==> config.mk <==
export PLATFORM = asap7
export DESIGN_NAME = ebus_xfer_ctl
export DESIGN_NICKNAME = d
export VERILOG_FILES = /design/src/rtl/ebus_xfer_ctl.sv
export SDC_FILE = /design/constraint.sdc
export NUM_CORES = 1
export LEC_CHECK = 0
export ABC_AREA = 1
export BUFFER_PORTS_ARGS = -buffer_cell BUFx2_ASAP7_75t_R
export CORE_ASPECT_RATIO = 1.25
export CORE_MARGIN = 2
export CORE_UTILIZATION = 49
export CORNER = WC
export CTS_CLUSTER_SIZE = 20
export DETAILED_ROUTE_END_ITERATION = 8
export PLACE_DENSITY_LB_ADDON = 0.08
export SLEW_MARGIN = 20
export SYNTH_ARGS = -nofsm -noshare
export SYNTH_HDL_FRONTEND = slang
export SYNTH_SLANG_ARGS = --single-unit
==> constraint.sdc <==
# times in ps, capacitances in fF
create_clock -name clk -period 410 [get_ports clk]
set_clock_uncertainty 5 [all_clocks]
set_input_delay 41 -clock clk [delete_from_list [all_inputs] [get_ports clk]]
set_output_delay 41 -clock clk [all_outputs]
set_load 2 [all_outputs]
==> src/rtl/ebus_xfer_ctl.sv <==
//------------------------------------------------------------------------------
// Module      : ebus_xfer_ctl
// Description : EBOX-side EBUS single-word transfer sequencer (CS/FUNC setup,
//               DEMAND/XFER handshake, timeout). Optional macro EBUS_PARITY_EN
//               adds odd data parity on the bus and a sticky parity error.
// Revision    : 1.0 - initial release
//------------------------------------------------------------------------------
`default_nettype none

module ebus_xfer_ctl #(
    parameter int SETUP_CYC   = 2,
    parameter int TIMEOUT_CYC = 1024,
    parameter int DATA_W      = 36
) (
    input  logic              clk,
    input  logic              rst_n,
    input  logic              start,
    input  logic              dir_wr,
    input  logic [0:6]        cs_in,
    input  logic [0:2]        func_in,
    input  logic [0:DATA_W-1] wdata,
    input  logic              ebus_xfer,
    input  logic [0:DATA_W-1] ebus_din,
`ifdef EBUS_PARITY_EN
    input  logic              ebus_dpar_in,
    output logic              ebus_dpar_out,
    output logic              par_err,
`endif
    output logic [0:6]        ebus_cs,
    output logic [0:2]        ebus_func,
    output logic              ebus_demand,
    output logic              ebus_drive,
    output logic [0:DATA_W-1] ebus_dout,
    output logic [0:DATA_W-1] rdata,
    output logic              busy,
    output logic              done,
    output logic              timeout
);

    typedef enum logic [2:0] {
        ST_IDLE    = 3'd0,
        ST_SETUP   = 3'd1,
        ST_DEMAND  = 3'd2,
        ST_RELEASE = 3'd3,
        ST_DONE    = 3'd4
    } state_t;

    localparam logic [3:0]  SETUP_LAST = 4'(SETUP_CYC - 1);
    localparam logic [15:0] TO_LAST    = 16'(TIMEOUT_CYC - 1);

    state_t              state_q;
    logic [3:0]          scnt_q;
    logic [15:0]         tcnt_q;
    logic                xs_meta_q;
    logic                xs_q;
    logic                xs_prev_q;
    logic                dir_q;
    logic [0:6]          cs_q;
    logic [0:2]          func_q;
    logic [0:DATA_W-1]   dout_q;
    logic [0:DATA_W-1]   rdata_q;
    logic                demand_q;
    logic                drive_q;
    logic                busy_q;
    logic                done_q;
    logic                timeout_q;
`ifdef EBUS_PARITY_EN
    logic                dpar_q;
    logic                par_err_q;
`endif

    logic                xfer_rise_d;
    logic                finish_d;

    // A rise is only seen once XFER was observed low first, so an XFER left
    // high from before DEMAND never counts as an acknowledge.
    assign xfer_rise_d = xs_q & ~xs_prev_q;
    assign finish_d    = ((state_q == ST_DEMAND) && !xfer_rise_d && (tcnt_q == TO_LAST)) ||
                         ((state_q == ST_RELEASE) && !xs_q);

    always_ff @(posedge clk or negedge rst_n) begin
        if (!rst_n) begin
            state_q   <= ST_IDLE;
            scnt_q    <= '0;
            tcnt_q    <= '0;
            xs_meta_q <= 1'b0;
            xs_q      <= 1'b0;
            xs_prev_q <= 1'b0;
            dir_q     <= 1'b0;
            cs_q      <= '0;
            func_q    <= '0;
            dout_q    <= '0;
            rdata_q   <= '0;
            demand_q  <= 1'b0;
            drive_q   <= 1'b0;
            busy_q    <= 1'b0;
            done_q    <= 1'b0;
            timeout_q <= 1'b0;
`ifdef EBUS_PARITY_EN
            dpar_q    <= 1'b0;
            par_err_q <= 1'b0;
`endif
        end else begin
            xs_meta_q <= ebus_xfer;
            xs_q      <= xs_meta_q;
            xs_prev_q <= xs_q;
            done_q    <= 1'b0;

            case (state_q)
                ST_IDLE: begin
                    if (start) begin
                        dir_q     <= dir_wr;
                        cs_q      <= cs_in;
                        func_q    <= func_in;
                        dout_q    <= wdata;
                        drive_q   <= dir_wr;
                        busy_q    <= 1'b1;
                        timeout_q <= 1'b0;
                        scnt_q    <= SETUP_LAST;
                        state_q   <= ST_SETUP;
`ifdef EBUS_PARITY_EN
                        dpar_q    <= ~^wdata;
                        par_err_q <= 1'b0;
`endif
                    end
                end
                ST_SETUP: begin
                    if (scnt_q == 4'd0) begin
                        demand_q <= 1'b1;
                        tcnt_q   <= '0;
                        state_q  <= ST_DEMAND;
                    end else begin
                        scnt_q <= scnt_q - 4'd1;
                    end
                end
                ST_DEMAND: begin
                    if (xfer_rise_d) begin
                        if (!dir_q) begin
                            rdata_q <= ebus_din;
`ifdef EBUS_PARITY_EN
                            if ((^ebus_din ^ ebus_dpar_in) != 1'b1) begin
                                par_err_q <= 1'b1;
                            end
`endif
                        end
                        demand_q <= 1'b0;
                        state_q  <= ST_RELEASE;
                    end else if (tcnt_q == TO_LAST) begin
                        demand_q  <= 1'b0;
                        timeout_q <= 1'b1;
                        state_q   <= ST_DONE;
                    end else begin
                        tcnt_q <= tcnt_q + 16'd1;
                    end
                end
                ST_RELEASE: begin
                    if (!xs_q) begin
                        state_q <= ST_DONE;
                    end
                end
                ST_DONE: begin
                    busy_q  <= 1'b0;
                    state_q <= ST_IDLE;
                end
                default: begin
                    state_q <= ST_IDLE;
                end
            endcase

            // Bus fields are released as the DONE pulse begins.
            if (finish_d) begin
                done_q  <= 1'b1;
                cs_q    <= '0;
                func_q  <= '0;
                dout_q  <= '0;
                drive_q <= 1'b0;
`ifdef EBUS_PARITY_EN
                dpar_q  <= 1'b1;
`endif
            end
        end
    end

    assign ebus_cs     = cs_q;
    assign ebus_func   = func_q;
    assign ebus_demand = demand_q;
    assign ebus_drive  = drive_q;
    assign ebus_dout   = dout_q;
    assign rdata       = rdata_q;
    assign busy        = busy_q;
    assign done        = done_q;
    assign timeout     = timeout_q;
`ifdef EBUS_PARITY_EN
    assign ebus_dpar_out = dpar_q;
    assign par_err       = par_err_q;
`endif

endmodule

`default_nettype wire

==> impl_metrics.yaml, run 1 <==
finish:
  finalNonFillerCells: 1283
  drive_above_1_share_pct: 48.60
  n_fill_cell: 841
  area_delta_synth_final_pct: 49.93
  final_common_cell: "BUFx2"
  multi_input_area_um2: 36.80
  diodes: 0
  final_cell_mix: "BUFx2, INVx1, DFFASRHQNx1, TIEHIx1, NOR2x1"
  layout.nets: 1251
  regArea_um2: 43.22
synth:
  seq_area_frac_synth_pct: 49.01
  syn_area_per_cell_um2: 0.1406
  ys_types: 25
  synth-seq-cells: 114
  synthCells: 627
  netlist_area_um2: 88.18
  yosysWarnings: 1
drt:
  drcViolationCount: 0
  wl_m2_um: 778
  m4_length_um: 205
  wl_per_cell_um: 1.827
  dr.pass1.iters: 4
  detail-route-antenna-nets: 0
  totalWireLength_um: 2344
  viasPerCell: 5.749
  drt_iter0_drc: 136
  wl_m3_um: 1250
  route.vias.total: 7376
worst_setup_path:
  crit_type: "reg -> reg"
  cp-start-kind: "register"
  cp.required_ps: 493
  end_kind: "register"
  arrival_ps: 493
  cp_max_fo: 17
cts:
  path_clk_slew_ps: 21
  cts.path.max_buffers: 2
  clk_latency_ps: 122
  cts_made_buffers: 17
  cts.sinks: 114
  cts_root_buf: "BUFx4"
  cts_tree: "done"
  htreeDepth: 4
pwr:
  peakVddDrop_uv: 4295
  leakage_nw: 1422
  power_density_nw_per_um2: 10740
floorplan:
  fp.dieH_um: 19.00
  core_area_um2: 174.0
  pin_count: 174
  dieArea_um2: 303.9
  num_rows: 54
  start_util_pct: 50.68
  dieWidth_um: 16.00
placed_design:
  port_buffers: 173
  dp_hpwl_um: 1587
  gp_routability_congestion: 0.5664
  dp_cells: 1045
global_routing:
  grt_overflow: 0
  grt_start_max_net_pins: 55
  grt_pass1_vias: 7367
  grt_usage_pct: 9.266
  grt_pass1_wl_um: 3679
timing:
  period_share_pct: 99.92
  worst_pin_slew_ps: 127.3
  hold_violations: 0
  finalSetupTns_ps: 0
  final_max_slew_viol_count: 0
  rsz0062_at_grt: "yes"
  fin_crit_ps: 409.7
  fmax_mhz: 2441
  setup_violations: 0
  slew_headroom_pct: 60.22
run:
  drv_cap: 0
min_path:
  min_path_type: "in -> reg"
status:
  status: "finished clean"
==> metrics by stage <==
| stage | cell area, um2 | util (%) | hold WS (ps) | power (mW) | setup WS [ps] |
|---|---|---|---|---|---|
| after floorplan | 93.22 | - | 7.752 | 0.8862 | -23.13 |
| after global placement | 111.2 | 63.91 | 43.32 | 1.064 | 4.377 |
| after detailed placement | 111.2 | 63.91 | 42.99 | 1.073 | 3.002 |
| after CTS | 131.1 | 75.33 | 0.1869 | 1.412 | -0.4008 |
| after global routing | 132.2 | 75.98 | 0.1602 | 1.471 | -7.788 |
| final | 132.2 | 75.98 | 3.287 | 1.420 | 0.3353 |
==> synth_stat cells <==
master         n  share of area [%]
INVx1        119                5.9
AND4x1         1               0.12
OR3x1          2               0.20
NOR2x1        78                7.7
XOR2x2        10                1.8
BUFx6f         1               0.17
AO22x1         1               0.15
NAND3x1        7                1.3
AND2x2        13                1.3
NAND2x1       76                7.5
BUFx3         10               0.99
BUFx2         14                1.2
TIEHIx1        1              0.050
NAND2x2        3               0.50
AOI21x1        2               0.26
OAI21x1       46                6.1
INVx2          3               0.20
AO21x1        42                4.2
OA22x2         1               0.17
OA21x2        49                5.7
NOR2x2        23                3.8
DFFASRHQNx1  114                 49
AO22x2         1               0.17
BUFx12f        3               0.89
AND3x1         7               0.69
==> registers in the layout, summed over array words and instances, names as in the netlist <==
name and count:
busy 1, dir_q 1, done 1, ebus_cs 7, ebus_demand 1, ebus_dout 36
ebus_drive 1, ebus_func 3, rdata 36, scnt_q 4, state_q 3, tcnt_q 16
timeout 1, xs_meta_q 1, xs_prev_q 1, xs_q 1
==> area by class of cell <==
type / count / share of cell area, %
clock inverter: 6 / 0.3749
timing repair inverter: 1 / 0.04411
tap: 108 / 2.382
sequential: 114 / 32.69
multi-input combinational: 362 / 27.83
clock buffer: 24 / 3.562
inverter: 122 / 4.124
tie: 114 / 3.772
timing repair buffer: 432 / 25.22
==> metal layers <==
metal | part of all wire (%) | vias to the layer above | track usage [%]
M6 | 0 | 0 | 0
M7 | 0 | - | 0
M5 | 4.7 | 0 | 3.184
M1 | - | 2862 | -
M2 | 33 | 3910 | 18.81
M4 | 8.7 | 117 | 2.667
M3 | 53 | 487 | 20.30
==> worst max-delay path, cell delays in order (launching register included) <==
cell         delay (ps)
DFFASRHQNx1         100
BUFx2                44
NAND2x1              26
NOR2x1               31
NAND2x2              33
INVx4                24
BUFx6f               41
OA21x2               48
NOR2x2               16
==> path summary, 6_finish.rpt <==
| kind | start | end | slack, ps | cells past startpoint |
|---|---|---|---|---|
| setup reg to reg | state_q[1] | ebus_dout[6] | 0.3 | 8 |
| setup / recovery | state_q[1] | ebus_dout[6] | 0.3 | 8 |
| max in group asynchronous | rst_n | tcnt_q[3] | 310 | 5 |
| min in group asynchronous | rst_n | tcnt_q[4] | 20 | 5 |
| hold / removal | wdata[10] | ebus_dout[10] | 3 | 5 |
| hold reg to reg | xs_meta_q | xs_q | 64 | 1 |
==> report_power, final <==
group	internal, mW	switching, mW
Combinational	0.338	0.353
Clock	0.190	0.106
Sequential	0.368	0.0632
==> cells by family after synthesis <==
group / share of synthesized area, %
AND/OR/NAND/NOR: 23.15
other: 0.04960
buffers and inverters: 9.309
AO/OA/AOI/OAI: 16.67
flip-flops: 49.01
XOR/XNOR: 1.819
==> repair_timing <==
| action | CTS | global route |
|---|---|---|
| gates cloned | 1 | 1 |
| endpoints found under the hold margin | 139 | 6 |
| pin swaps | 0 | 3 |
| endpoints found under the setup margin | 42 | 77 |
| hold buffers | 197 | 6 |
| setup buffers | 1 | 2 |
No activity file was read; power rests on OpenSTA's default activity.
==> run 2, diff against run 1 <==
Settings changed: MAX_ROUTING_LAYER from default to M5.
==> run 2 against run 1 <==
Net effect:
- hold slack better by 0.34 ps
- combinational power hardly changed
- critical endpoint is now ebus_dout[16]
- sequential share of layout area is 0.14 points lower
- register-to-register slack better by 2 ps
- flip-flop and latch count stayed put
- worst setup slack better by 2.3 ps
- via count is 1.7% higher
- count of clock-buffer cells in the layout is 1 higher
- global-route usage is 3.1 points higher
- sequential power hardly changed
- power is 0.19% higher
==> impl_metrics.yaml, run 2 (same netlist as run 1, synthesis figures left out) <==
cts:
  clk_latency_ps: 122
  cts_tree: "done"
  cts_made_buffers: 17
  cts_root_buf: "BUFx4"
  cts.sinks: 114
  htreeDepth: 4
  cts.path.max_buffers: 2
  path_clk_slew_ps: 20
global_routing:
  grt_start_max_net_pins: 44
  grt_pass1_wl_um: 3744
  grt_usage_pct: 12.32
  grt_pass1_vias: 7424
  grt_overflow: 0
placed_design:
  port_buffers: 173
  dp_hpwl_um: 1577
  dp_cells: 1045
  gp_routability_congestion: 0.6315
finish:
  diodes: 0
  layout.nets: 1254
  final_cell_mix: "BUFx2, INVx1, DFFASRHQNx1, TIEHIx1, NOR2x1"
  finalNonFillerCells: 1287
  final_common_cell: "BUFx2"
  drive_above_1_share_pct: 49.02
  area_delta_synth_final_pct: 50.58
  fin_util_pct: 76.31
timing:
  period_share_pct: 99.37
  final_max_slew_viol_count: 0
  fin_crit_ps: 407.4
  hold_violations: 0
  fmax_mhz: 2455
  rsz0062_at_grt: "yes"
  finalSetupTns_ps: 0
  slew_headroom_pct: 64.52
  setup_violations: 0
  worst_pin_slew_ps: 113.5
worst_setup_path:
  slowest_stage: "DFFASRHQNx1"
  cp.required_ps: 492
  cpMostUsedCell: "NOR2x1"
  arrival_ps: 489
  critPathMaxStageDelay_ps: 100
  cp_max_fo: 16
  end_kind: "register"
  crit_path_cell_trace: "BUFx3 -> NAND2x1 -> NOR2x1 -> NAND2x2 -> INVx4 -> BUFx6f -> OA21x2 -> NOR2x1"
  crit_type: "reg -> reg"
  cp-start-kind: "register"
floorplan:
  core_area_um2: 174.0
  dieWidth_um: 16.00
  dieArea_um2: 303.9
  pin_count: 174
  num_rows: 54
  start_util_pct: 50.68
  fp.dieH_um: 19.00
drt:
  drt_iter0_drc: 209
  viasPerCell: 5.829
  detail-route-antenna-nets: 0
  wl_per_cell_um: 1.862
  dr.pass1.iters: 4
  route.vias.total: 7502
  totalWireLength_um: 2396
  drcViolationCount: 0
pwr:
  peakVddDrop_uv: 3668
  power_density_nw_per_um2: 10710
  leakage_nw: 1431
min_path:
  min_path_type: "in -> reg"
status:
  status: "finished clean"
run:
  drv_cap: 0
## run 2: area by class of cell
cell class	count	area [um2]
flip-flops and latches	114	43.22
fillers	810	41.22
multi-input cells	362	36.86
repair buffers	435	33.75
inverters	122	5.482
tie cells	114	4.986
clock buffers	25	4.782
well taps	108	3.149
clock inverters	6	0.4811
repair inverters	1	0.07290
## run 2: power by group
group	switching (mW)	internal [mW]	leakage, nW
clock	0.106	0.192	105
combinational	0.356	0.336	1080
sequential	0.0638	0.368	248
## run 2: worst paths after layout
check / startpoint / slack, ps / cells past startpoint / endpoint
max: state_q[1] / 3 / 8 / ebus_dout[16]
min: func_in[2] / 4 / 5 / ebus_func[2]
max reg2reg: state_q[1] / 3 / 8 / ebus_dout[16]
min reg2reg: xs_meta_q / 64 / 1 / xs_q
max in group asynchronous: rst_n / 327 / 5 / rdata[34]
min in group asynchronous: rst_n / 17 / 5 / tcnt_q[12]
## run 2: worst max-delay path: cells and delay by family, from the launching register on
family	cells	cell delay (ps)
AO/OA/AOI/OAI	1	43
flip-flops	1	100
buffers and inverters	3	110
AND/OR/NAND/NOR	4	109
## run 2: what timing repair did
item,4_1_cts,5_1_grt
hold buffers,194,8
endpoints found under the hold margin,130,8
pin swaps,0,3
setup buffers,1,5
endpoints found under the setup margin,37,68
gates cloned,0,3
## run 2: per-stage QoR
stage | total power, mW | worst slack (ps) | hold WS, ps | cell area (um2)
6_report | 1.422 | 2.597 | 3.629 | 132.8
4_1_cts | 1.400 | -1.388 | 0.2440 | 130.8
2_1_floorplan | 0.8862 | -23.13 | 7.752 | 93.22
3_3_place_gp | 1.064 | 3.182 | 43.24 | 111.2
3_5_place_dp | 1.073 | 3.198 | 43.59 | 111.2
5_1_grt | 1.472 | -8.525 | 0.4606 | 132.8
## run 2: routing by layer
layer / vias to the layer above / part of all wire (%) / wire length [um] / track usage, %
M2: 4019 / 32 / 774 / 19.07
M6: 0 / 0 / 0 / -
M4: 120 / 9.6 / 230 / 3.073
M7: - / 0 / 0 / -
M1: 2869 / - / - / -
M3: 494 / 51 / 1233 / 19.78
M5: 0 / 6.6 / 158 / 4.197
==> run 3, diff against run 2 <==
Settings changed: RECOVER_POWER from default to 100.
==> run 3 against run 2 <==
Net effect:
- global-route usage stayed put
- register-to-register slack barely moved
- sequential power hardly changed
- critical path depth unchanged
- via count grew 0.80%
- utilization shrank 0.23 points
- wire length is essentially flat
- clock power about the same
- hold slack better by 0.34 ps
- sequential share of layout area up 0.10 points
==> impl_metrics.yaml, run 3 (same netlist as run 1, synthesis figures left out) <==
status:
  status: "finished clean"
worst_setup_path:
  cpMostUsedCell: "NOR2x1"
  crit_buf_inv: 3
  critPathMaxStageDelay_ps: 101
  slowest_stage: "DFFASRHQNx1"
  cp_max_fo: 16
  ff2ff_path_depth: 8
  cp_num_cells: 8
  cp.required_ps: 492
  crit_path_cell_trace: "BUFx3 -> NAND2x1 -> NOR2x1 -> NAND2x2 -> INVx4 -> BUFx6f -> OA21x2 -> NOR2x1"
  crit_type: "reg -> reg"
  cp-start-kind: "register"
  arrival_ps: 489
  crit_family: "buffers and inverters"
  end_kind: "register"
floorplan:
  start_util_pct: 50.68
  core_area_um2: 174.0
  dieArea_um2: 303.9
  num_rows: 54
  fp.dieH_um: 19.00
  dieWidth_um: 16.00
  pin_count: 174
timing:
  final_max_slew_viol_count: 0
  rsz0062_at_grt: "yes"
  worst_pin_slew_ps: 289.2
  setup_violations: 0
  hold_violations: 0
  finalSetupTns_ps: 0
  period_share_pct: 99.43
  fin_crit_ps: 407.7
  fmax_mhz: 2453
  whs_ps: 3.971
  slew_headroom_pct: 9.610
finish:
  n_fill_cell: 821
  final_cell_mix: "BUFx2, INVx1, DFFASRHQNx1, TIEHIx1, NOR2x1"
  final_common_cell: "BUFx2"
  layout.nets: 1254
  fin_area_um2: 132.4
  finalNonFillerCells: 1287
  drive_above_1_share_pct: 49.02
  area_delta_synth_final_pct: 50.12
  diodes: 0
pwr:
  leakage_nw: 1416
  finalPower_mw: 1.421
  peakVddDrop_uv: 3672
  power_density_nw_per_um2: 10730
drt:
  totalWireLength_um: 2397
  wl_per_cell_um: 1.862
  detail-route-antenna-nets: 0
  dr.pass1.iters: 4
  drt_iter0_drc: 213
  viasPerCell: 5.876
  route.vias.total: 7562
  drcViolationCount: 0
cts:
  cts_made_buffers: 17
  cts.sinks: 114
  cts_root_buf: "BUFx4"
  cts_tree: "done"
  path_clk_slew_ps: 21
  htreeDepth: 4
  clk_latency_ps: 122
  cts.path.max_buffers: 2
global_routing:
  grt_pass1_vias: 7424
  grt_overflow: 0
  grt_start_max_net_pins: 44
  grt_usage_pct: 12.32
  grt_pass1_wl_um: 3744
min_path:
  whs_path_depth: 5
  min_path_type: "in -> reg"
placed_design:
  port_buffers: 173
  dp_cells: 1045
  dp_hpwl_um: 1577
  gp_routability_congestion: 0.6315
  dpl_cell_area_um2: 111.2
run:
  drv_cap: 0
## run 3: changes by cell type in the layout (fill, tap and decap cells not counted)
cell / change
BUFx2: +5
BUFx3: +1
BUFx5: -1
BUFx6f: -5
INVx2: +1
INVx3: -1
## run 3: tightest hold or removal path: stages
cell	delay (ps)
BUFx2	24
BUFx2	28
NAND2x1	16
OA21x2	29
NOR2x2	14
## run 3: timing repair
| item | 4_1_cts | 5_1_grt |
|---|---|---|
| cloned | 0 | 3 |
| hold buffers | 194 | 8 |
| setup buffers | 1 | 5 |
| endpoints found under the setup margin | 37 | 68 |
| hold endpoints to repair | 130 | 8 |
| pin swaps | 0 | 3 |
## run 3: worst paths after layout
kind / slack (ps) / startpoint / to
hold / removal: 4 / func_in[2] / ebus_func[2]
setup / recovery: 2 / state_q[1] / ebus_dout[16]
min in group asynchronous: 72 / rst_n / tcnt_q[12]
max in group asynchronous: 241 / rst_n / rdata[34]
setup reg to reg: 2 / state_q[1] / ebus_dout[16]
hold reg to reg: 64 / xs_meta_q / xs_q
## run 3: where the power goes
part	internal [mW]	switching, mW
clock	0.192	0.106
combinational	0.334	0.355
sequential	0.368	0.0638
total	0.894	0.525
## run 3: area by class of cell
type	instances	area (um2)	area share, %
multi-input combinational	362	36.86	27.84
timing repair inverter	1	0.07290	0.05507
sequential	114	43.22	32.65
timing repair buffer	435	33.36	25.20
inverter	122	5.468	4.130
tap	108	3.149	2.379
clock inverter	6	0.4811	0.3635
clock buffer	25	4.782	3.613
tie	114	4.986	3.767
## run 3: stage by stage
stage	setup slack, ps	utilization, %
after detailed placement	3.198	63.91
after global placement	3.182	63.91
final	2.319	76.08
after floorplan	-23.13	-
after global routing	-8.525	76.08
after CTS	-1.388	75.16
## run 3: routing by layer
layer / wire length, um / global-route usage [%] / vias up
M1: - / - / 2869
M2: 777 / 19.07 / 4081
M3: 1236 / 19.78 / 493
M4: 227 / 3.073 / 119
M5: 156 / 4.197 / 0
M6: 0 / - / 0
M7: 0 / - / -
